===== config.mk =====
export PLATFORM = asap7
export DESIGN_NAME = io_request_controller_flat
export DESIGN_NICKNAME = d
export VERILOG_FILES = /design/src/rtl/io_request_controller_if.sv /design/src/rtl/io_request_controller.sv /design/src/flat_wrapper.sv
export SDC_FILE = /design/constraint.sdc
export NUM_CORES = 1
export LEC_CHECK = 0
export BUFFER_PORTS_ARGS = -buffer_cell BUFx2_ASAP7_75t_R
export CORE_ASPECT_RATIO = 0.6
export CORE_MARGIN = 0.5
export CORE_UTILIZATION = 50
export CORNER = BC
export CTS_CLUSTER_DIAMETER = 20
export DETAILED_ROUTE_END_ITERATION = 12
export PLACE_DENSITY_LB_ADDON = 0.15
export SYNTH_ARGS = -nofsm -noshare
export SYNTH_HDL_FRONTEND = slang
export SYNTH_SLANG_ARGS = --single-unit

===== constraint.sdc =====
# times in ps, capacitances in fF
create_clock -name Slow_Clock -period 350 [get_ports Slow_Clock]
set_input_delay 35 -clock Slow_Clock [delete_from_list [all_inputs] [get_ports Slow_Clock]]
set_output_delay 35 -clock Slow_Clock [all_outputs]
set_load 3 [all_outputs]

===== src/rtl/io_request_controller_if.sv =====
// rtl/io_request_controller_if.sv - decode/register-file/peripheral signal bundle for io_request_controller
//
// Purpose: groups every non-clock signal of the IO request controller.
// Modports:
//   master - the controller: takes decode, register and peripheral inputs and
//            drives the peripheral request, pipeline stall and register write.
//   slave  - the surrounding pipeline and peripheral (the opposite directions).
// Signals:
//   Op_In, Op_Out        decoded IN / OUT instruction present
//   Write_Data[31:0]     signed register value to display (OUT)
//   Dest_Reg[4:0]        destination register (IN)
//   Interrupt            peripheral waiting/confirm handshake
//   Data_In[31:0]        signed value latched by the peripheral
//   Enable, IO           peripheral request and direction (1 = output)
//   Data_Out[31:0]       signed value sent to the peripheral
//   Stall                pipeline hold
//   Reg_Write            one-cycle register-file write strobe
//   Reg_Addr[4:0]        write address
//   Reg_Data[31:0]       write data
//   Timeout              one-cycle pulse when an IN is aborted
interface io_request_controller_if;
  logic        Op_In;
  logic        Op_Out;
  logic [31:0] Write_Data;
  logic [4:0]  Dest_Reg;
  logic        Interrupt;
  logic [31:0] Data_In;
  logic        Enable;
  logic        IO;
  logic [31:0] Data_Out;
  logic        Stall;
  logic        Reg_Write;
  logic [4:0]  Reg_Addr;
  logic [31:0] Reg_Data;
  logic        Timeout;

  modport master (
    input  Op_In, Op_Out, Write_Data, Dest_Reg, Interrupt, Data_In,
    output Enable, IO, Data_Out, Stall, Reg_Write, Reg_Addr, Reg_Data, Timeout
  );

  modport slave (
    output Op_In, Op_Out, Write_Data, Dest_Reg, Interrupt, Data_In,
    input  Enable, IO, Data_Out, Stall, Reg_Write, Reg_Addr, Reg_Data, Timeout
  );
endinterface


===== src/rtl/io_request_controller.sv =====
// rtl/io_request_controller.sv - processor-side initiator for the switch/7-segment IO peripheral
//
// Purpose: turns decoded IN/OUT instructions into Enable/IO/Data_Out requests,
// stalls the pipeline until the request completes and, for IN, follows the
// peripheral's Interrupt handshake before writing the captured value back.
// Ports:
//   Slow_Clock  system clock, all state updates on its rising edge
//   Reset       asynchronous, active-high reset
//   bus         io_request_controller_if.master (decode, register file and
//               peripheral signals; see the interface file)
// Parameters:
//   OUT_HOLD_CYCLES  cycles Enable stays high for an OUT (>= 1)
//   TIMEOUT_CYCLES   maximum IN wait cycles before abort (IO_TIMEOUT_EN only)
// Build option:
//   IO_TIMEOUT_EN    when defined, an IN that waits TIMEOUT_CYCLES is aborted
//                    with a zero register write and a Timeout pulse; when not
//                    defined, IN waits indefinitely and Timeout is tied low.
module io_request_controller #(
  parameter int OUT_HOLD_CYCLES = 2,
  parameter int TIMEOUT_CYCLES  = 1024
) (
  input logic                    Slow_Clock,
  input logic                    Reset,
  io_request_controller_if.master bus
);

  localparam logic [2:0] IDLE       = 3'd0;
  localparam logic [2:0] OUT_HOLD   = 3'd1;
  localparam logic [2:0] IN_ARM     = 3'd2;
  localparam logic [2:0] IN_WAIT    = 3'd3;
  localparam logic [2:0] IN_CAPTURE = 3'd4;

  localparam int              HOLD_W    = (OUT_HOLD_CYCLES < 2) ? 1 : $clog2(OUT_HOLD_CYCLES + 1);
  localparam logic [HOLD_W-1:0] HOLD_LOAD = HOLD_W'(OUT_HOLD_CYCLES);
  localparam logic [HOLD_W-1:0] HOLD_ONE  = HOLD_W'(1);

  logic [2:0]        state;
  logic [HOLD_W-1:0] hold_cnt;
  logic              wait_expired;

`ifdef IO_TIMEOUT_EN
  localparam int               WAIT_W    = (TIMEOUT_CYCLES < 2) ? 1 : $clog2(TIMEOUT_CYCLES + 1);
  localparam logic [WAIT_W-1:0] WAIT_LAST = WAIT_W'(TIMEOUT_CYCLES - 1);

  logic [WAIT_W-1:0] wait_cnt;
  logic              timeout_q;

  // wait_cnt holds the number of completed wait cycles, so the cycle in which
  // it equals TIMEOUT_CYCLES-1 is the last one allowed.
  assign wait_expired = (wait_cnt == WAIT_LAST);

  always_ff @(posedge Slow_Clock or posedge Reset) begin
    if (Reset) begin
      wait_cnt <= '0;
    end else if (state == IDLE && bus.Op_In) begin
      wait_cnt <= '0;
    end else if (state == IN_ARM || state == IN_WAIT) begin
      wait_cnt <= wait_cnt + WAIT_W'(1);
    end
  end

  // Abort only if the peripheral has not completed on this same edge; a
  // falling Interrupt in IN_WAIT takes priority over the timeout.
  always_ff @(posedge Slow_Clock or posedge Reset) begin
    if (Reset) begin
      timeout_q <= 1'b0;
    end else begin
      timeout_q <= wait_expired &&
                   ((state == IN_ARM) || (state == IN_WAIT && bus.Interrupt));
    end
  end

  assign bus.Timeout = timeout_q;
`else
  // TIMEOUT_CYCLES only matters with the abort logic; referenced here so the
  // parameter list stays identical in both builds.
  localparam logic TIMEOUT_PARAM_SEEN = (TIMEOUT_CYCLES > 0);

  assign wait_expired = 1'b0;
  assign bus.Timeout  = TIMEOUT_PARAM_SEEN & 1'b0;
`endif

  always_ff @(posedge Slow_Clock or posedge Reset) begin
    if (Reset) begin
      state        <= IDLE;
      hold_cnt     <= '0;
      bus.Data_Out <= '0;
      bus.Reg_Addr <= '0;
      bus.Reg_Data <= '0;
    end else begin
      case (state)
        IDLE: begin
          // Op_In has priority; decode should never raise both.
          if (bus.Op_In) begin
            bus.Reg_Addr <= bus.Dest_Reg;
            state        <= IN_ARM;
          end else if (bus.Op_Out) begin
            bus.Data_Out <= bus.Write_Data;
            hold_cnt     <= HOLD_LOAD;
            state        <= OUT_HOLD;
          end
        end
        OUT_HOLD: begin
          hold_cnt <= hold_cnt - HOLD_ONE;
          if (hold_cnt == HOLD_ONE) begin
            state <= IDLE;
          end
        end
        IN_ARM: begin
          // A low Interrupt here is left over from before the request and
          // must not be read as completion; wait for it to rise first.
          if (wait_expired) begin
            bus.Reg_Data <= '0;
            state        <= IN_CAPTURE;
          end else if (bus.Interrupt) begin
            state <= IN_WAIT;
          end
        end
        IN_WAIT: begin
          if (!bus.Interrupt) begin
            bus.Reg_Data <= bus.Data_In;
            state        <= IN_CAPTURE;
          end else if (wait_expired) begin
            bus.Reg_Data <= '0;
            state        <= IN_CAPTURE;
          end
        end
        IN_CAPTURE: begin
          state <= IDLE;
        end
        default: begin
          state <= IDLE;
        end
      endcase
    end
  end

  assign bus.Enable    = (state == OUT_HOLD) || (state == IN_ARM) || (state == IN_WAIT);
  assign bus.IO        = (state == OUT_HOLD);
  assign bus.Reg_Write = (state == IN_CAPTURE);

  // Stall drops in the final OUT_HOLD cycle and in IN_CAPTURE so the
  // pipeline advances on the same edge the operation completes.
  always_comb begin
    bus.Stall = 1'b0;
    case (state)
      IDLE:     bus.Stall = bus.Op_In || bus.Op_Out;
      OUT_HOLD: bus.Stall = (hold_cnt > HOLD_ONE);
      IN_ARM:   bus.Stall = 1'b1;
      IN_WAIT:  bus.Stall = 1'b1;
      default:  bus.Stall = 1'b0;
    endcase
    if (Reset) begin
      bus.Stall = 1'b0;
    end
  end

endmodule


===== src/flat_wrapper.sv =====
// flat-port wrapper written by rule: the top's interface ports become plain ports
module io_request_controller_flat 
#(
  parameter int OUT_HOLD_CYCLES = 2,
  parameter int TIMEOUT_CYCLES  = 1024
)
  (Slow_Clock, Reset, bus_Op_In, bus_Op_Out, bus_Write_Data, bus_Dest_Reg, bus_Interrupt, bus_Data_In, bus_Enable, bus_IO, bus_Data_Out, bus_Stall, bus_Reg_Write, bus_Reg_Addr, bus_Reg_Data, bus_Timeout);
  io_request_controller_if bus_i ();
  input logic Slow_Clock;
  input logic Reset;
  input wire logic [$bits(bus_i.Op_In)-1:0] bus_Op_In;
  input wire logic [$bits(bus_i.Op_Out)-1:0] bus_Op_Out;
  input wire logic [$bits(bus_i.Write_Data)-1:0] bus_Write_Data;
  input wire logic [$bits(bus_i.Dest_Reg)-1:0] bus_Dest_Reg;
  input wire logic [$bits(bus_i.Interrupt)-1:0] bus_Interrupt;
  input wire logic [$bits(bus_i.Data_In)-1:0] bus_Data_In;
  output wire logic [$bits(bus_i.Enable)-1:0] bus_Enable;
  output wire logic [$bits(bus_i.IO)-1:0] bus_IO;
  output wire logic [$bits(bus_i.Data_Out)-1:0] bus_Data_Out;
  output wire logic [$bits(bus_i.Stall)-1:0] bus_Stall;
  output wire logic [$bits(bus_i.Reg_Write)-1:0] bus_Reg_Write;
  output wire logic [$bits(bus_i.Reg_Addr)-1:0] bus_Reg_Addr;
  output wire logic [$bits(bus_i.Reg_Data)-1:0] bus_Reg_Data;
  output wire logic [$bits(bus_i.Timeout)-1:0] bus_Timeout;
  assign bus_i.Op_In = bus_Op_In;
  assign bus_i.Op_Out = bus_Op_Out;
  assign bus_i.Write_Data = bus_Write_Data;
  assign bus_i.Dest_Reg = bus_Dest_Reg;
  assign bus_i.Interrupt = bus_Interrupt;
  assign bus_i.Data_In = bus_Data_In;
  assign bus_Enable = bus_i.Enable;
  assign bus_IO = bus_i.IO;
  assign bus_Data_Out = bus_i.Data_Out;
  assign bus_Stall = bus_i.Stall;
  assign bus_Reg_Write = bus_i.Reg_Write;
  assign bus_Reg_Addr = bus_i.Reg_Addr;
  assign bus_Reg_Data = bus_i.Reg_Data;
  assign bus_Timeout = bus_i.Timeout;
  io_request_controller #(.OUT_HOLD_CYCLES(OUT_HOLD_CYCLES), .TIMEOUT_CYCLES(TIMEOUT_CYCLES)) u_core (.Slow_Clock(Slow_Clock), .Reset(Reset), .bus(bus_i));
endmodule

===== asap7_excerpts/config.mk =====
# Some lines of asap7/config.mk
# The design's config.mk overrides what is set with ?=.
export DONT_USE_CELLS          = *x1p*_ASAP7* *xp*_ASAP7*
export DONT_USE_CELLS          += SDF* ICG*
export PLACE_DENSITY ?= 0.60
export MIN_ROUTING_LAYER       ?= M2
export MIN_CLK_ROUTING_LAYER   ?= M4
export MAX_ROUTING_LAYER       ?= M7

===== asap7_excerpts/tech.lef =====
# Some lines of asap7/lef/asap7_tech_1x_201209.lef
LAYER M2
  TYPE ROUTING ;
  DIRECTION HORIZONTAL ;
  WIDTH 0.018 ;
  PITCH 0.045 0.036 ;
END M2
LAYER M3
  TYPE ROUTING ;
  DIRECTION VERTICAL ;
  PITCH 0.036 ;
  WIDTH 0.018 ;
END M3
LAYER M4
  TYPE ROUTING ;
  DIRECTION HORIZONTAL ;
  PITCH 0.048 ;
  WIDTH 0.024 ;
END M4
LAYER M5
  TYPE ROUTING ;
  DIRECTION VERTICAL ;
  PITCH 0.048 ;
  WIDTH 0.024 ;
END M5
LAYER M6
  TYPE ROUTING ;
  DIRECTION HORIZONTAL ;
  PITCH 0.064 ;
  WIDTH 0.032 ;
END M6
LAYER M7
  TYPE ROUTING ;
  DIRECTION VERTICAL ;
  PITCH 0.064 ;
  WIDTH 0.032 ;
  TYPE ROUTING ;
  DIRECTION VERTICAL ;
END M7
# Some lines of asap7/lef/asap7sc7p5t_28_R_1x_220121a.lef
SITE asap7sc7p5t
  CLASS CORE ;
  SIZE 0.054 BY 0.270 ;
END asap7sc7p5t

===== asap7_excerpts/setRC.tcl =====
# Some lines of asap7/setRC.tcl
# Resistance in kohm and capacitance in fF, per um of wire. Final timing uses extracted values instead.
set_layer_rc -layer M2 -resistance 4.62311E-02 -capacitance 1.84542E-01
set_layer_rc -layer M3 -resistance 3.63251E-02 -capacitance 1.53955E-01
set_layer_rc -layer M4 -resistance 2.03083E-02 -capacitance 1.89434E-01
set_layer_rc -layer M5 -resistance 1.93005E-02 -capacitance 1.71593E-01
set_layer_rc -layer M6 -resistance 1.18619E-02 -capacitance 1.76146E-01
set_layer_rc -layer M7 -resistance 1.25311E-02 -capacitance 1.47030E-01
set_wire_rc -signal -resistance 3.23151E-02 -capacitance 1.73323E-01
set_wire_rc -clock -resistance 5.13971E-02 -capacitance 1.44549E-01

===== asap7_excerpts/cells.lib =====
/* Parts of the Liberty data used for synthesis and timing (excerpt, values as in the source).
   Cells: for some kinds of gate, the type with the most total area after synthesis of the first
   run. It also covers part of the worst setup path after synthesis of the first run. Some of that
   path's arcs have their delay table, with only the index points near the path's slews and loads.
   Where several tables fit an arc's edges, the slowest sets its delay; tables that set no delay on
   this path are left out. Units and nominal conditions, the same in each file, are given once.
   Everything else is left out. */
/* asap7/lib/NLDM/asap7sc7p5t_INVBUF_RVT_FF_nldm_220122.lib.gz */
library (asap7sc7p5t_INVBUF_RVT_FF_nldm_211120) {
  delay_model : table_lookup;
  capacitive_load_unit (1,ff);
  leakage_power_unit : "1pW";
  time_unit : "1ps";
  voltage_unit : "1V";
  nom_temperature : 0;
  nom_voltage : 0.77;
  operating_conditions (PVT_0P77V_0C) {
    process : 1;
    temperature : 0;
    voltage : 0.77;
  }
  lu_table_template (delay_template_7x7_x1) {
    variable_1 : input_net_transition;
    variable_2 : total_output_net_capacitance;
  }
  cell (INVx1_ASAP7_75t_R) {
    area : 0.04374;
    leakage_power () {
      value : 32.6162;
    }
    pin (Y) {
      direction : output;
      function : "!A";
      max_capacitance : 46.08;
      timing () {
        related_pin : "A";
        timing_sense : negative_unate;
        timing_type : combinational;
        cell_fall (delay_template_7x7_x1) {
          index_1 ("5, 10");
          index_2 ("23.04, 46.08");
          values ( \
            "56.2699, 109.458", \
            "57.8164, 110.967" \
          );
        }
      }
    }
    pin (A) {
      direction : input;
      capacitance : 0.683716;
      rise_capacitance : 0.683678;
      fall_capacitance : 0.683716;
    }
  }
}
/* asap7/lib/NLDM/asap7sc7p5t_OA_RVT_FF_nldm_211120.lib.gz */
library (asap7sc7p5t_OA_RVT_FF_nldm_211120) {
  lu_table_template (delay_template_7x7_x1) {
    variable_1 : input_net_transition;
    variable_2 : total_output_net_capacitance;
  }
  cell (OA211x2_ASAP7_75t_R) {
    area : 0.11664;
    pin (Y) {
      direction : output;
      function : "(A1 * B * C) + (A2 * B * C)";
      max_capacitance : 92.16;
      timing () {
        related_pin : "B";
        timing_sense : positive_unate;
        timing_type : combinational;
        when : "(A1 * A2 * C)";
        cell_fall (delay_template_7x7_x1) {
          index_1 ("160, 320");
          index_2 ("2.88, 5.76");
          values ( \
            "68.6959, 73.9071", \
            "93.9446, 99.7867" \
          );
        }
      }
    }
    pin (A1) {
      direction : input;
      capacitance : 0.541166;
      rise_capacitance : 0.536639;
      fall_capacitance : 0.541166;
    }
    pin (A2) {
      direction : input;
      capacitance : 0.570419;
      rise_capacitance : 0.570067;
      fall_capacitance : 0.570419;
    }
    pin (B) {
      direction : input;
      capacitance : 0.437017;
      rise_capacitance : 0.437017;
      fall_capacitance : 0.430291;
    }
    pin (C) {
      direction : input;
      capacitance : 0.447261;
      rise_capacitance : 0.447261;
      fall_capacitance : 0.439142;
    }
  }
  cell (OA21x2_ASAP7_75t_R) {
    area : 0.10206;
    leakage_power () {
      value : 118.393;
    }
    pin (Y) {
      direction : output;
      function : "(A1 * B) + (A2 * B)";
      max_capacitance : 92.16;
    }
    pin (A1) {
      direction : input;
      capacitance : 0.618357;
      rise_capacitance : 0.61012;
      fall_capacitance : 0.618357;
    }
    pin (A2) {
      direction : input;
      capacitance : 0.64849;
      rise_capacitance : 0.64849;
      fall_capacitance : 0.648421;
    }
    pin (B) {
      direction : input;
      capacitance : 0.636321;
      rise_capacitance : 0.636321;
      fall_capacitance : 0.629252;
    }
  }
}
/* asap7/lib/NLDM/asap7sc7p5t_SIMPLE_RVT_FF_nldm_211120.lib.gz */
library (asap7sc7p5t_SIMPLE_RVT_FF_nldm_250407) {
  cell (NAND2x1_ASAP7_75t_R) {
    area : 0.08748;
    cell_leakage_power : 73.0228;
    leakage_power () {
      value : 73.0228;
    }
    pin (Y) {
      direction : output;
      function : "(!A) + (!B)";
      max_capacitance : 46.08;
    }
    pin (A) {
      direction : input;
      capacitance : 1.07898;
      rise_capacitance : 1.07898;
      fall_capacitance : 1.04531;
    }
    pin (B) {
      direction : input;
      capacitance : 1.08055;
      rise_capacitance : 1.07894;
      fall_capacitance : 1.08055;
    }
  }
  cell (OR2x2_ASAP7_75t_R) {
    area : 0.08748;
    cell_leakage_power : 106.799;
    leakage_power () {
      value : 106.799;
    }
    pin (Y) {
      direction : output;
      function : "(A) + (B)";
      max_capacitance : 92.16;
    }
    pin (A) {
      direction : input;
      capacitance : 0.574119;
      rise_capacitance : 0.561511;
      fall_capacitance : 0.574119;
    }
    pin (B) {
      direction : input;
      capacitance : 0.572042;
      rise_capacitance : 0.572042;
      fall_capacitance : 0.571471;
    }
  }
}
/* asap7/lib/NLDM/asap7sc7p5t_SEQ_RVT_FF_nldm_220123.lib */
library (asap7sc7p5t_SEQ_RVT_FF_nldm_220123) {
  cell (DFFASRHQNx1_ASAP7_75t_R) {
    area : 0.37908;
    leakage_power () {
      value : 190.671;
    }
    pin (QN) {
      direction : output;
      function : "IQN";
      max_capacitance : 46.08;
    }
    pin (CLK) {
      direction : input;
      capacitance : 0.503152;
      rise_capacitance : 0.503152;
      fall_capacitance : 0.502958;
    }
    pin (D) {
      direction : input;
      capacitance : 0.623429;
      rise_capacitance : 0.623429;
      fall_capacitance : 0.620511;
    }
    pin (RESETN) {
      direction : input;
      capacitance : 0.802909;
      rise_capacitance : 0.802909;
      fall_capacitance : 0.800303;
    }
    pin (SETN) {
      direction : input;
      capacitance : 1.16446;
      rise_capacitance : 1.16211;
      fall_capacitance : 1.16446;
    }
    ff (IQN,IQNN) {
      clear : "!SETN";
      clocked_on : "CLK";
      next_state : "!D";
      preset : "!RESETN";
    }
  }
}

### The excerpt's cells in the synthesized netlist of the first run

Instances and area
* DFFASRHQNx1: count 74, total area 28.052 um2
* OA21x2: count 73, total area 7.450 um2
* INVx1: count 78, total area 3.412 um2
* NAND2x1: count 33, total area 2.887 um2
* OR2x2: count 32, total area 2.799 um2
* OA211x2: count 1, total area 0.117 um2
* types not in the excerpt (15): count 41, total area 3.747 um2
* total: count 332, total area 48.464 um2

### Worst setup path after synthesis of the first run, arc by arc

No wires, ideal clock.

* path type: input -> output
* arrival at the input port: 35.0 ps

Arcs
* INVx1: timing arc A to Y, transitions rise to fall, input slew 0.0 ps, load 59.65 fF, cell delay 139.3 ps
* OA211x2: timing arc B to Y, transitions fall to fall, input slew 291.6 ps, load 3.00 fF, cell delay 89.7 ps

* data arrival time: 264.0 ps
* required time: 315.0 ps
* slack: 51.0 ps

==> results of run 1 <==
[cell type report]
class	count	area (sq um)	area share [%]
clock buffer	16	2.056	3.040
inverter	78	3.426	5.067
multi-input combinational	162	15.48	22.90
sequential	74	28.05	41.48
tap	56	1.633	2.415
tie	75	3.281	4.851
timing repair buffer	187	13.69	20.25
[per-layer routing]
layer / wire length [um] / global-route usage (%)
M2: 362 / 22.52
M6: 0 / 0
M3: 412 / 16.56
M4: 111 / 5.199
M5: 49 / 4.351
M7: 0 / 0
[power by group through the flow]
stage	logic, W	registers [W]	clock network (W)
floorplan	0.000609	0.000648	0
global placement	0.000807	0.000659	0
detailed placement	0.000814	0.000662	0
CTS	0.000816	0.000654	0.000254
global route	0.000857	0.000662	0.000262
finish	0.000823	0.000654	0.000251
[logic make-up (layout without fill, tap and decap cells)]
kind of cell,after synthesis,in the layout,share of synthesized area [%]
buffers and inverters,94,281,10.02
and+or+nand+nor,80,80,14.62
DFF,74,74,57.88
other,2,75,0.1805
AOI/OAI and AO/OA,82,82,17.30
[per-stage QoR]
| stage | hold slack [ps] | power, W | setup WS (ps) | instances | utilization [%] |
|---|---|---|---|---|---|
| final | 3.086 | 0.001727 | 71.47 | 648 | 70.79 |
| after global routing | 0.2252 | 0.001781 | 61.69 | 648 | 70.79 |
| after CTS | 0.2690 | 0.001723 | 77.88 | 612 | 68.04 |
| after detailed placement | 45.23 | 0.001475 | 80.47 | 595 | 65.81 |
| after global placement | 45.18 | 0.001466 | 83.78 | 595 | 65.81 |
| after floorplan | 39.88 | 0.001257 | 50.99 | 405 | - |
[worst max path at each step]
| stage | start | end | slack (ps) | cells past startpoint |
|---|---|---|---|---|
| final | u_core.state[2] | u_core.bus.Reg_Data[22] | 71 | 5 |
| after global routing | u_core.state[2] | u_core.bus.Reg_Data[23] | 62 | 5 |
| after CTS | u_core.state[2] | u_core.bus.Reg_Data[2] | 78 | 5 |
| after detailed placement | u_core.state[2] | u_core.bus.Reg_Data[22] | 80 | 5 |
| after global placement | u_core.state[2] | u_core.bus.Reg_Data[22] | 84 | 5 |
| after floorplan | Reset | bus_Stall | 51 | 2 |
[state kept, by name, indices dropped and copies added (netlist names)]
name	flops
u_core.bus.Reg_Addr	5
u_core.state	3
u_core.bus.Reg_Data	32
u_core.bus.Data_Out	32
u_core.hold_cnt	2
[critical path, stage by stage, from the launching register on]
cell                     delay, ps
DFFASRHQNx1_ASAP7_75t_R         59
INVx1_ASAP7_75t_R               16
OR4x1_ASAP7_75t_R               28
BUFx3_ASAP7_75t_R               29
INVx1_ASAP7_75t_R               84
OA21x2_ASAP7_75t_R              34
[layout by cell type, fill, tap and decap left out, drive strengths merged]
cell / n
AND2: 2
AND3: 5
AO21: 6
AOI211: 1
BUF: 203
DFFASRHQN: 74
INV: 78
NAND2: 34
NOR2: 2
OA21: 73
OA211: 1
OAI21: 1
OR2: 32
OR3: 3
OR4: 2
TIEHI: 74
TIELO: 1
==> PnR_summary.wiki, run 1 <==
{| class="wikitable"
! Metric !! Value
|-
| Outcome || complete, no violations
|-
| Global route total overflow || 0
|-
| Worst Max-Slew Pin Slew || 177.6 ps
|-
| DR vias/cell || 5.748
|-
| Net switching power || 0.0006027 W
|-
| Number of instances in the synthesized netlist || 332
|-
| Proportion of total power due to net switching || 34.89%
|-
| Later-pin clock latency in the skew report || 46 ps
|-
| Placed Instance Area || 62.87 sq um
|-
| Depth of the CTS H-tree || 3
|-
| Power per standard cell area || 25550 nW/um^2
|-
| Fraction of power consumed by combinational cells || 47.6%
|-
| Finished Cell Area || 67.62 sq um
|-
| Root Buffer Master || BUFx4_ASAP7_75t_R
|-
| Cell leakage power || 33.86 nW
|-
| Die height || 8.626 um
|-
| Kind of end point of the critical path || register
|-
| Number of diodes added for antenna fixing || 0
|-
| P&R area growth vs syn || 39.53%
|-
| I/O pin total || 148
|-
| Yosys warning total || 1
|-
| Largest net degree at the start of global routing || 69
|-
| Placeable Area || 95.53 sq um
|-
| # rows || 28
|-
| Number of storage elements in the synthesis netlist || 74
|-
| DRC violations left || 0
|-
| Cells on worst reg2reg path || 5
|-
| Setup skew after layout || 2.124 ps
|-
| Number of fill cells || 524
|-
| Worst reg2reg startpoint || u_core.state[2]
|-
| Most frequent cells after synthesis || 78 x INVx1_ASAP7_75t_R, 74 x DFFASRHQNx1_ASAP7_75t_R, 73 x OA21x2_ASAP7_75t_R
|-
| Highest attainable clock frequency || 3590 MHz
|-
| Setup repair after global routing missed its margin || no
|-
| Slew headroom || 44.50%
|-
| Final weighted congestion of routability-driven global placement || 0.5663
|-
| Full die area || 118.3 sq um
|-
| Internal portion of total power || 0.001125 W
|-
| Synth Area per Inst || 0.1460 sq um
|-
| Most used flip-flop cell after synthesis || DFFASRHQNx1_ASAP7_75t_R
|-
| Clock period minus final worst setup slack || 278.5 ps
|-
| Drt first-iter violations || 111
|-
| Final-layout setup total negative slack || 0 ps
|-
| Worst r2r dst || u_core.bus.Reg_Data[22]
|-
| Hold Path Class || in -> reg
|-
| Worst-path clk slew || 16 ps
|-
| Routed wire length || 935 um
|-
| Type of element launching the critical path || register
|-
| Combined area of all synthesized cells || 48.46 sq um
|-
| WP data arrival || 311 ps
|-
| Layout cell share with drive strength beyond 1 || 53.04%
|-
| Vias in the first global route || 3504
|-
| Post-CTS Setup Bufs || 0
|-
| Endpoint, Worst Hold || u_core.bus.Data_Out[16]
|-
| Clk sink count || 74
|-
| Biggest area contributors in the synthesized netlist || DFFASRHQNx1_ASAP7_75t_R 58%, OA21x2_ASAP7_75t_R 15%, INVx1_ASAP7_75t_R 7.0%, NAND2x1_ASAP7_75t_R 6.0%, OR2x2_ASAP7_75t_R 5.8%
|-
| Number of buffers between clock root and the deepest sink || 2
|-
| Netlist cell types || 21
|-
| Worst Hold Depth || 2
|-
| Maximum ir drop on the vdd rail || 4.766 mV
|-
| Leading area contributor after synthesis || DFFASRHQNx1_ASAP7_75t_R
|-
| Global-route wire length before repair || 1.483 mm
|-
| Start point of the worst min-delay path || bus_Write_Data[16]
|-
| Critical path data required time || 383 ps
|-
| Vias || 3725
|-
| Horiz. Die Dim || 13.71 um
|-
| Proportion of power drawn by flip-flops and latches || 37.8%
|-
| Wirelength per Cell || 1.443 um
|-
| Detailed-placement wirelength estimate || 670.9 um
|-
| Top cell type's share of synthesized area || 57.88%
|-
| Tcrit/Tclk final || 79.58%
|-
| Initial core utilization || 50.73%
|-
| Clock tree from TritonCTS || done
|-
| Worst setup path class || reg -> reg
|-
| Final #Nets || 661
|-
| Number of I/O port buffers || 146
|-
| Max-slew violation total from the final report || 0
|-
| Biggest fanout along the worst timing path || 33
|-
| Minimum setup slack among reg-to-reg paths || 71 ps
|-
| Final Hold Viols || 0
|-
| Clock Power Share || 14.5%
|-
| Post-cts repair resize count || 0
|-
| Reported max-cap violation count || 0
|-
| 1st-pass router iterations || 2
|-
| Global-route usage over all layers || 9.739%
|-
| Antenna viol nets, final || 0
|-
| Cell with the most instances after synthesis || INVx1_ASAP7_75t_R
|-
| Clock buffer count from CTS || 9
|-
| Proportion of synthesized flip-flops having asynchronous set or reset || 100.0%
|-
| Final Setup Violations || 0
|-
| Part of the Yosys area used for sequential elements || 57.88%
|-
| Count of hold-fix buffers inserted at cts || 1
|}
No activity file was read; power rests on OpenSTA's default activity.
==> run 2: changes to the inputs <==
- clock period: 350 -> 280 ps (I/O delays scaled with it)
==> PnR_summary.wiki, run 2 (same netlist as run 1, synthesis figures left out) <==
{| class="wikitable"
! Metric !! Value
|-
| Commonest non-fill, non-tap cell in the layout || BUFx2_ASAP7_75t_R
|-
| Clk sink count || 74 (unchanged)
|-
| Later-pin clock latency in the skew report || 46 ps (about the same)
|-
| Worst setup path class || reg -> out
|-
| Final instance count without filler cells || 648 (unchanged)
|-
| Delay-heaviest family, CP || flip-flops
|-
| Worst Max-Slew Pin Slew || 176.1 ps (-1.462 ps)
|-
| Final core area utilization || 70.56% (-0.23 points)
|-
| Global route total overflow || 0 (unchanged)
|-
| Routed wire length || 969 um (+3.6%)
|-
| Root Buffer Master || BUFx4_ASAP7_75t_R
|-
| Drt first-iter violations || 86 (-23%)
|-
| Critical path data required time || 252 ps (-131 ps)
|-
| Antenna viol nets, final || 0 (unchanged)
|-
| Routing usage on M3 || 19.43% (+2.9 points)
|-
| Final weighted congestion of routability-driven global placement || 0.5761 (+1.7%)
|-
| Cell leakage power || 33.77 nW (-0.29%)
|-
| Kind of end point of the critical path || primary output
|-
| Startpoint of the most critical setup path || u_core.state[0]
|-
| Final Hold Viols || 0 (unchanged)
|-
| Biggest fanout along the worst timing path || 9 (-73%)
|-
| Number of I/O port buffers || 146 (unchanged)
|-
| Global-route M4 utilization || 4.735% (-0.46 points)
|-
| Setup skew after layout || 2.737 ps (+0.6127 ps)
|-
| Initial core utilization || 50.73% (unchanged)
|-
| Cells on worst reg2reg path || 5 (unchanged)
|-
| Number of diodes added for antenna fixing || 0 (unchanged)
|-
| CP max stage delay || 67 ps (-16 ps)
|-
| DRC violations left || 0 (unchanged)
|-
| Post-cts repair resize count || 0 (unchanged)
|-
| Clock buffer count from CTS || 9 (unchanged)
|-
| Highest attainable clock frequency || 4447 MHz
|-
| GR peak layer || M2
|-
| Clock tree from TritonCTS || done
|-
| Clock Power Share || 12.5% (-2.0 points)
|-
| Worst-path clk slew || 17 ps (about the same)
|-
| Cell count after placement || 596 (+0.17%)
|-
| Vias || 3790 (+1.7%)
|-
| DR vias/cell || 5.849 (+1.7%)
|-
| Wirelength per Cell || 1.495 um (+3.6%)
|-
| Worst Hold Depth || 3 (+1)
|-
| Max-slew violation total from the final report || 0 (unchanged)
|-
| Setup repair after global routing missed its margin || no
|-
| Sum of internal, switching and leakage power || 0.002115 W (+22%)
|-
| Power per standard cell area || 31380 nW/um^2 (+23%)
|-
| Number of stages on the worst setup path || 5 (unchanged)
|-
| P&R area growth vs syn || 39.08%
|-
| Maximum ir drop on the vdd rail || 5.399 mV (+13%)
|-
| Final-layout setup total negative slack || 0 ps (unchanged)
|-
| Tcrit/Tclk final || 80.31%
|-
| Full die area || 118.3 sq um (unchanged)
|-
| Detailed-placement wirelength estimate || 683.5 um (+1.9%)
|-
| Worst r2r dst || u_core.bus.Data_Out[14]
|-
| # rows || 28 (unchanged)
|-
| Commonest cells after routing, fill and taps aside || 183 x BUFx2_ASAP7_75t_R, 77 x INVx1_ASAP7_75t_R, 74 x DFFASRHQNx1_ASAP7_75t_R, 74 x TIEHIx1_ASAP7_75t_R, 73 x OA21x2_ASAP7_75t_R
|-
| Global-route wire length before repair || 1.589 mm (+7.1%)
|-
| Worst reg2reg startpoint || u_core.state[0]
|-
| Horiz. Die Dim || 13.71 um (unchanged)
|-
| Reported max-cap violation count || 0 (unchanged)
|-
| Placeable Area || 95.53 sq um (unchanged)
|-
| Slew headroom || 44.95% (+0.46 points)
|-
| Fraction of power consumed by combinational cells || 48.7% (+1.1 points)
|-
| Type of element launching the critical path || register
|-
| Number of buffers between clock root and the deepest sink || 2 (unchanged)
|-
| Final Setup Violations || 0 (unchanged)
|-
| WP data arrival || 197 ps (-115 ps)
|-
| Number of buffers and inverters on the critical path || 2 (-1)
|-
| Internal portion of total power || 0.001350 W (+20%)
|-
| Proportion of power drawn by flip-flops and latches || 38.8% (+1.0 points)
|-
| Net switching power || 0.0007648 W (+27%)
|-
| Depth of the CTS H-tree || 3 (unchanged)
|-
| Termination of the worst setup path || bus_Stall
|-
| M2 routing resource usage after global routing || 23.09% (+0.57 points)
|-
| Global-route usage over all layers || 10.43% (+0.70 points)
|-
| Layout cell share with drive strength beyond 1 || 53.04% (unchanged)
|-
| Die height || 8.626 um (unchanged)
|-
| Outcome || complete, no violations
|-
| Vias in the first global route || 3784 (+8.0%)
|-
| Critical-path cell list || INVx1 > OR3x1 > OA21x2 > OA211x2 > BUFx2
|-
| Regs by FF count || u_core.bus.Data_Out: 32 flops, u_core.bus.Reg_Data: 32 flops, u_core.bus.Reg_Addr: 5 flops
|-
| Clock period minus final worst setup slack || 224.9 ps
|-
| Number of fill cells || 476 (-9.2%)
|-
| Largest net degree at the start of global routing || 75 (+8.7%)
|-
| I/O pin total || 148 (unchanged)
|-
| Minimum setup slack among reg-to-reg paths || 63 ps (-9 ps)
|-
| Hold Path Class || in -> reg
|-
| CP max stage cell || DFFASRHQNx1_ASAP7_75t_R
|-
| 1st-pass router iterations || 3 (+1)
|-
| Final #Nets || 662 (+0.15%)
|-
| Proportion of total power due to net switching || 36.16% (+1.3 points)
|}
## run 2: cell types whose count changed in the layout (fill, tap and decap cells not counted)
cell and delta:
INVx3_ASAP7_75t_R +3, INVx4_ASAP7_75t_R +1, BUFx3_ASAP7_75t_R -1, BUFx12_ASAP7_75t_R -1, BUFx2_ASAP7_75t_R -2, BUFx6f_ASAP7_75t_R +2, BUFx8_ASAP7_75t_R -2
## run 2: metal layers
| metal | part of all wire [%] | routed length [um] |
|---|---|---|
| M2 | 37 | 354 |
| M3 | 46 | 445 |
| M4 | 11 | 109 |
| M5 | 6.2 | 60 |
| M6 | 0 | 0 |
| M7 | 0 | 0 |
## run 2: worst min path at each step
| stage | start | endpoint | slack (ps) |
|---|---|---|---|
| global route | bus_Data_In[30] | u_core.bus.Reg_Data[30] | 2 |
| finish | bus_Data_In[30] | u_core.bus.Reg_Data[30] | 4 |
| floorplan | bus_Dest_Reg[0] | u_core.bus.Reg_Addr[0] | 33 |
| global placement | bus_Write_Data[10] | u_core.bus.Data_Out[10] | 44 |
| detailed placement | bus_Write_Data[29] | u_core.bus.Data_Out[29] | 44 |
| CTS | bus_Data_In[8] | u_core.bus.Reg_Data[8] | 3 |
## run 2: worst reg2reg max path: cells and delay by family (launching register included)
family	cells	stage delay (ps)
and+or+nand+nor	3	92
AOI/OAI and AO/OA	1	18
DFF	1	67
buffers and inverters	1	26
## run 2: final cells by class
class	count	area, sq um	share of cell area [%]
tie	75	3.281	4.867
inverter	78	3.426	5.083
clock inverter	4	0.3062	0.4543
sequential	74	28.05	41.62
multi-input combinational	162	15.48	22.97
clock buffer	11	1.327	1.968
tap	56	1.633	2.423
timing repair buffer	188	13.89	20.61
## run 2: what timing repair did
item	in CTS	in global routing
hold buffers	37	0
hold endpoints to repair	37	0
setup buffers	0	0
## run 2: power by group through the flow
stage | Sequential, W | Clock [W] | Combinational, W
floorplan | 0.000808 | 0 | 0.000761
global placement | 0.000828 | 0 | 0.00101
finish | 0.000820 | 0.000265 | 0.00103
global route | 0.000830 | 0.000275 | 0.00107
CTS | 0.000820 | 0.000266 | 0.00103
detailed placement | 0.000829 | 0 | 0.00102
## run 2: metrics by stage
| stage | setup slack, ps | hold slack (ps) | instance area (sq um) |
|---|---|---|---|
| finish | 55.13 | 4.445 | 67.40 |
| global route | 48.17 | 1.830 | 67.40 |
| CTS | 54.18 | 3.282 | 67.40 |
| detailed placement | 76.90 | 44.42 | 63.07 |
| global placement | 80.18 | 44.38 | 63.07 |
| floorplan | 87.14 | 32.88 | 51.67 |
==> run 3: changes to the inputs <==
- ABC_AREA: default -> 1
- CORE_UTILIZATION: 50 -> 46
- clock period: 280 -> 200 ps (I/O delays scaled with it)
==> PnR_summary.wiki, run 3 <==
{| class="wikitable"
! Metric !! Value
|-
| Outcome || complete, no violations
|-
| Slew headroom || 72.94% (+28 points)
|-
| Tcrit/Tclk final || 99.27%
|-
| Vias in the first global route || 4236 (+12%)
|-
| WP data arrival || 179 ps (-18 ps)
|-
| Proportion of power drawn by flip-flops and latches || 37.3% (-1.5 points)
|-
| Regs by FF count || u_core.bus.Data_Out: 32 flops, u_core.bus.Reg_Data: 32 flops, u_core.bus.Reg_Addr: 5 flops
|-
| DR vias/cell || 5.503 (-5.9%)
|-
| Worst Max-Slew Pin Slew || 86.59 ps (-89.56 ps)
|-
| Top cell type's share of synthesized area || 54.41% (-3.5 points)
|-
| Routed wire length || 1.046 mm (+7.9%)
|-
| Cell count after placement || 622 (+4.4%)
|-
| Reported max-cap violation count || 0 (unchanged)
|-
| 1st-pass router iterations || 4 (+1)
|-
| Commonest non-fill, non-tap cell in the layout || BUFx2_ASAP7_75t_R
|-
| Most frequent cells after synthesis || 81 x INVx1_ASAP7_75t_R, 74 x DFFASRHQNx1_ASAP7_75t_R, 66 x NAND2x1_ASAP7_75t_R
|-
| Global-route usage over all layers || 10.02% (-0.42 points)
|-
| Final Hold Viols || 0 (unchanged)
|-
| Full die area || 134.9 sq um (+14%)
|-
| Worst-path clk slew || 17 ps (about the same)
|-
| P&R area growth vs syn || 53.03%
|-
| Biggest area contributors in the synthesized netlist || DFFASRHQNx1_ASAP7_75t_R 54%, NAND2x1_ASAP7_75t_R 11%, OAI21x1_ASAP7_75t_R 7.5%, OA21x2_ASAP7_75t_R 6.9%, INVx1_ASAP7_75t_R 6.9%
|-
| Setup Slack @ Placement || 6.883 ps (-70.02 ps)
|-
| Number of diodes added for antenna fixing || 0 (unchanged)
|-
| Layout cell share with drive strength beyond 1 || 51.25% (-1.8 points)
|-
| Placed Instance Area || 66.44 sq um (+5.3%)
|-
| Synth Area per Inst || 0.1486 sq um (+1.8%)
|-
| Most used flip-flop cell after synthesis || DFFASRHQNx1_ASAP7_75t_R
|-
| Final #Nets || 788 (+19%)
|-
| Clock period minus final worst setup slack || 198.5 ps
|-
| Number of storage elements in the synthesis netlist || 74 (unchanged)
|-
| I/O pin total || 148 (unchanged)
|-
| Antenna viol nets, final || 0 (unchanged)
|-
| Internal portion of total power || 0.001905 W (+41%)
|-
| Part of the Yosys area used for sequential elements || 54.41% (-3.5 points)
|-
| Kind of end point of the critical path || primary output
|-
| Commonest cells after routing, fill and taps aside || 278 x BUFx2_ASAP7_75t_R, 80 x INVx1_ASAP7_75t_R, 74 x DFFASRHQNx1_ASAP7_75t_R, 74 x TIEHIx1_ASAP7_75t_R, 65 x NAND2x1_ASAP7_75t_R
|-
| Root Buffer Master || BUFx4_ASAP7_75t_R
|-
| Horiz. Die Dim || 14.67 um (+7.0%)
|-
| Maximum ir drop on the vdd rail || 9.171 mV (+70%)
|-
| Highest attainable clock frequency || 5037 MHz
|-
| Global route total overflow || 0 (unchanged)
|-
| Largest net degree at the start of global routing || 75 (unchanged)
|-
| Number of fill cells || 552 (+16%)
|-
| Power per standard cell area || 39460 nW/um^2 (+26%)
|-
| Worst r2r dst || u_core.bus.Data_Out[0]
|-
| Fraction of power consumed by combinational cells || 49.8% (+1.1 points)
|-
| Minimum setup slack among reg-to-reg paths || 5 ps (-58 ps)
|-
| Proportion of total power due to net switching || 38.82% (+2.7 points)
|-
| Proportion of synthesized flip-flops having asynchronous set or reset || 100.0% (unchanged)
|-
| Worst Slack Setup Final || 1.451 ps (-53.67 ps)
|-
| Combined area of all synthesized cells || 51.56 sq um (+6.4%)
|-
| Max-slew violation total from the final report || 0 (unchanged)
|-
| Netlist cell types || 22 (+4.8%)
|-
| Worst reg2reg startpoint || u_core.state[1]
|-
| Clock tree from TritonCTS || done
|-
| Setup skew after layout || 3.081 ps (+0.3441 ps)
|-
| Die height || 9.200 um (+6.7%)
|-
| Vias || 4281 (+13%)
|-
| Clock buffer count from CTS || 9 (unchanged)
|-
| Endpoint, Worst Hold || u_core.hold_cnt[0]
|-
| Cells on worst reg2reg path || 9 (+4)
|-
| Finished Cell Area || 78.89 sq um (+17%)
|-
| Cell leakage power || 39.87 nW (+18%)
|-
| Sum of internal, switching and leakage power || 0.003113 W (+47%)
|-
| Start point of the worst min-delay path || bus_Op_Out
|-
| Clock Power Share || 12.9% (+0.4 points)
|-
| Final Setup Violations || 0 (unchanged)
|-
| # rows || 30 (+7.1%)
|-
| Type of element launching the critical path || register
|-
| Wire length on M3 || 481 um (+8.1%)
|-
| Depth of the CTS H-tree || 3 (unchanged)
|-
| Final instance count without filler cells || 778 (+20%)
|-
| Drt first-iter violations || 164 (+91%)
|-
| Detailed-placement wirelength estimate || 723.2 um (+5.8%)
|-
| Worst Hold Depth || 4 (+1)
|-
| Hold Path Class || in -> reg
|-
| Yosys warning total || 1 (unchanged)
|-
| Final-layout setup total negative slack || 0 ps (unchanged)
|-
| Critical path data required time || 180 ps (-72 ps)
|-
| Number of I/O port buffers || 146 (unchanged)
|-
| Net switching power || 0.001209 W (+58%)
|-
| Wirelength per Cell || 1.344 um (-10%)
|-
| Number of instances in the synthesized netlist || 347 (+4.5%)
|-
| Leading area contributor after synthesis || DFFASRHQNx1_ASAP7_75t_R
|-
| DRC violations left || 0 (unchanged)
|-
| Worst setup path class || reg -> out
|-
| Final weighted congestion of routability-driven global placement || 0.5323 (-7.6%)
|-
| Later-pin clock latency in the skew report || 46 ps (about the same)
|-
| Routed M4 length || 120 um (+10%)
|-
| M2 wire length || 397 um (+12%)
|-
| Setup repair after global routing missed its margin || yes
|-
| Placeable Area || 110.2 sq um (+15%)
|-
| Clk sink count || 74 (unchanged)
|-
| Global-route wire length before repair || 1.756 mm (+11%)
|-
| Cell with the most instances after synthesis || INVx1_ASAP7_75t_R
|-
| Number of buffers between clock root and the deepest sink || 2 (unchanged)
|-
| Initial core utilization || 46.77% (-4.0 points)
|-
| Biggest fanout along the worst timing path || 2 (-7)
|}
run 3: how the worst max path moves through the flow:
| stage | from | to | slack (ps) | depth (start not counted) |
|---|---|---|---|---|
| 3_5_place_dp | u_core.state[1] | u_core.bus.Data_Out[1] | 7 | 7 |
| 5_1_grt | u_core.state[2] | bus_Stall | -5 | 6 |
| 4_1_cts | u_core.state[2] | bus_Stall | 0.2 | 6 |
| 2_1_floorplan | u_core.state[0] | u_core.bus.Data_Out[21] | 10 | 6 |
| 3_3_place_gp | u_core.state[1] | u_core.bus.Data_Out[1] | 10 | 7 |
| 6_report | u_core.state[2] | bus_Stall | 1 | 6 |
run 3: kinds of logic after synthesis:
kind of cell | Yosys count | synth area share [%]
and+or+nand+nor | 94 | 17.70
AOI/OAI and AO/OA | 80 | 16.71
buffers and inverters | 97 | 11.00
DFF | 74 | 54.41
other | 2 | 0.1697
run 3: critical path, cell delays in order (launching register included):
cell and delay (ps):
DFFASRHQNx1_ASAP7_75t_R 47, BUFx3_ASAP7_75t_R 19, NAND2x1_ASAP7_75t_R 8, NOR2x1_ASAP7_75t_R 10, AO21x1_ASAP7_75t_R 16, OA21x2_ASAP7_75t_R 18, BUFx6f_ASAP7_75t_R 13
run 3: layout make-up:
cell class              instances  area [sq um]  area share (%)
flip-flops and latches         74         28.05           35.56
repair buffers                298         22.48           28.50
multi-input cells             174         17.86           22.64
inverters                      82         3.660           4.639
tie cells                      75         3.281           4.158
well taps                      60         1.750           2.218
clock buffers                  12         1.560           1.977
clock inverters                 3        0.2479          0.3142
run 3: timing repair:
item                                    CTS  global route
hold endpoints to repair                 69             3
endpoints found under the setup margin    2             4
setup buffers                             8             0
gates resized for setup                   2             2
pin swaps                                 2             2
cloned                                    0             0
hold buffers                            130             3
run 3: per-layer routing:
| layer | up-vias | GRT usage [%] | share of wire, % |
|---|---|---|---|
| M7 | - | 0 | 0 |
| M6 | 0 | 0 | 0 |
| M5 | 0 | 3.314 | 4.5 |
| M4 | 90 | 4.367 | 11 |
| M3 | 268 | 18.33 | 46 |
| M2 | 2230 | 23.68 | 38 |
| M1 | 1693 | - | - |
run 3: stage by stage:
stage / util, % / hold WS [ps]
3_3_place_gp: 60.28 / 35.35
5_1_grt: 71.57 / 1.751
4_1_cts: 71.27 / -7.635
6_report: 71.57 / 2.608
2_1_floorplan: - / 20.51
3_5_place_dp: 60.28 / 35.76
run 3: power groups by stage:
stage                     Combinational (W)  Clock, W  Sequential [W]
after global routing                0.00162  0.000422         0.00118
final                               0.00155  0.000400         0.00116
after global placement              0.00141         0         0.00118
after floorplan                     0.00103         0         0.00117
after CTS                           0.00154  0.000409         0.00116
after detailed placement            0.00142         0         0.00118
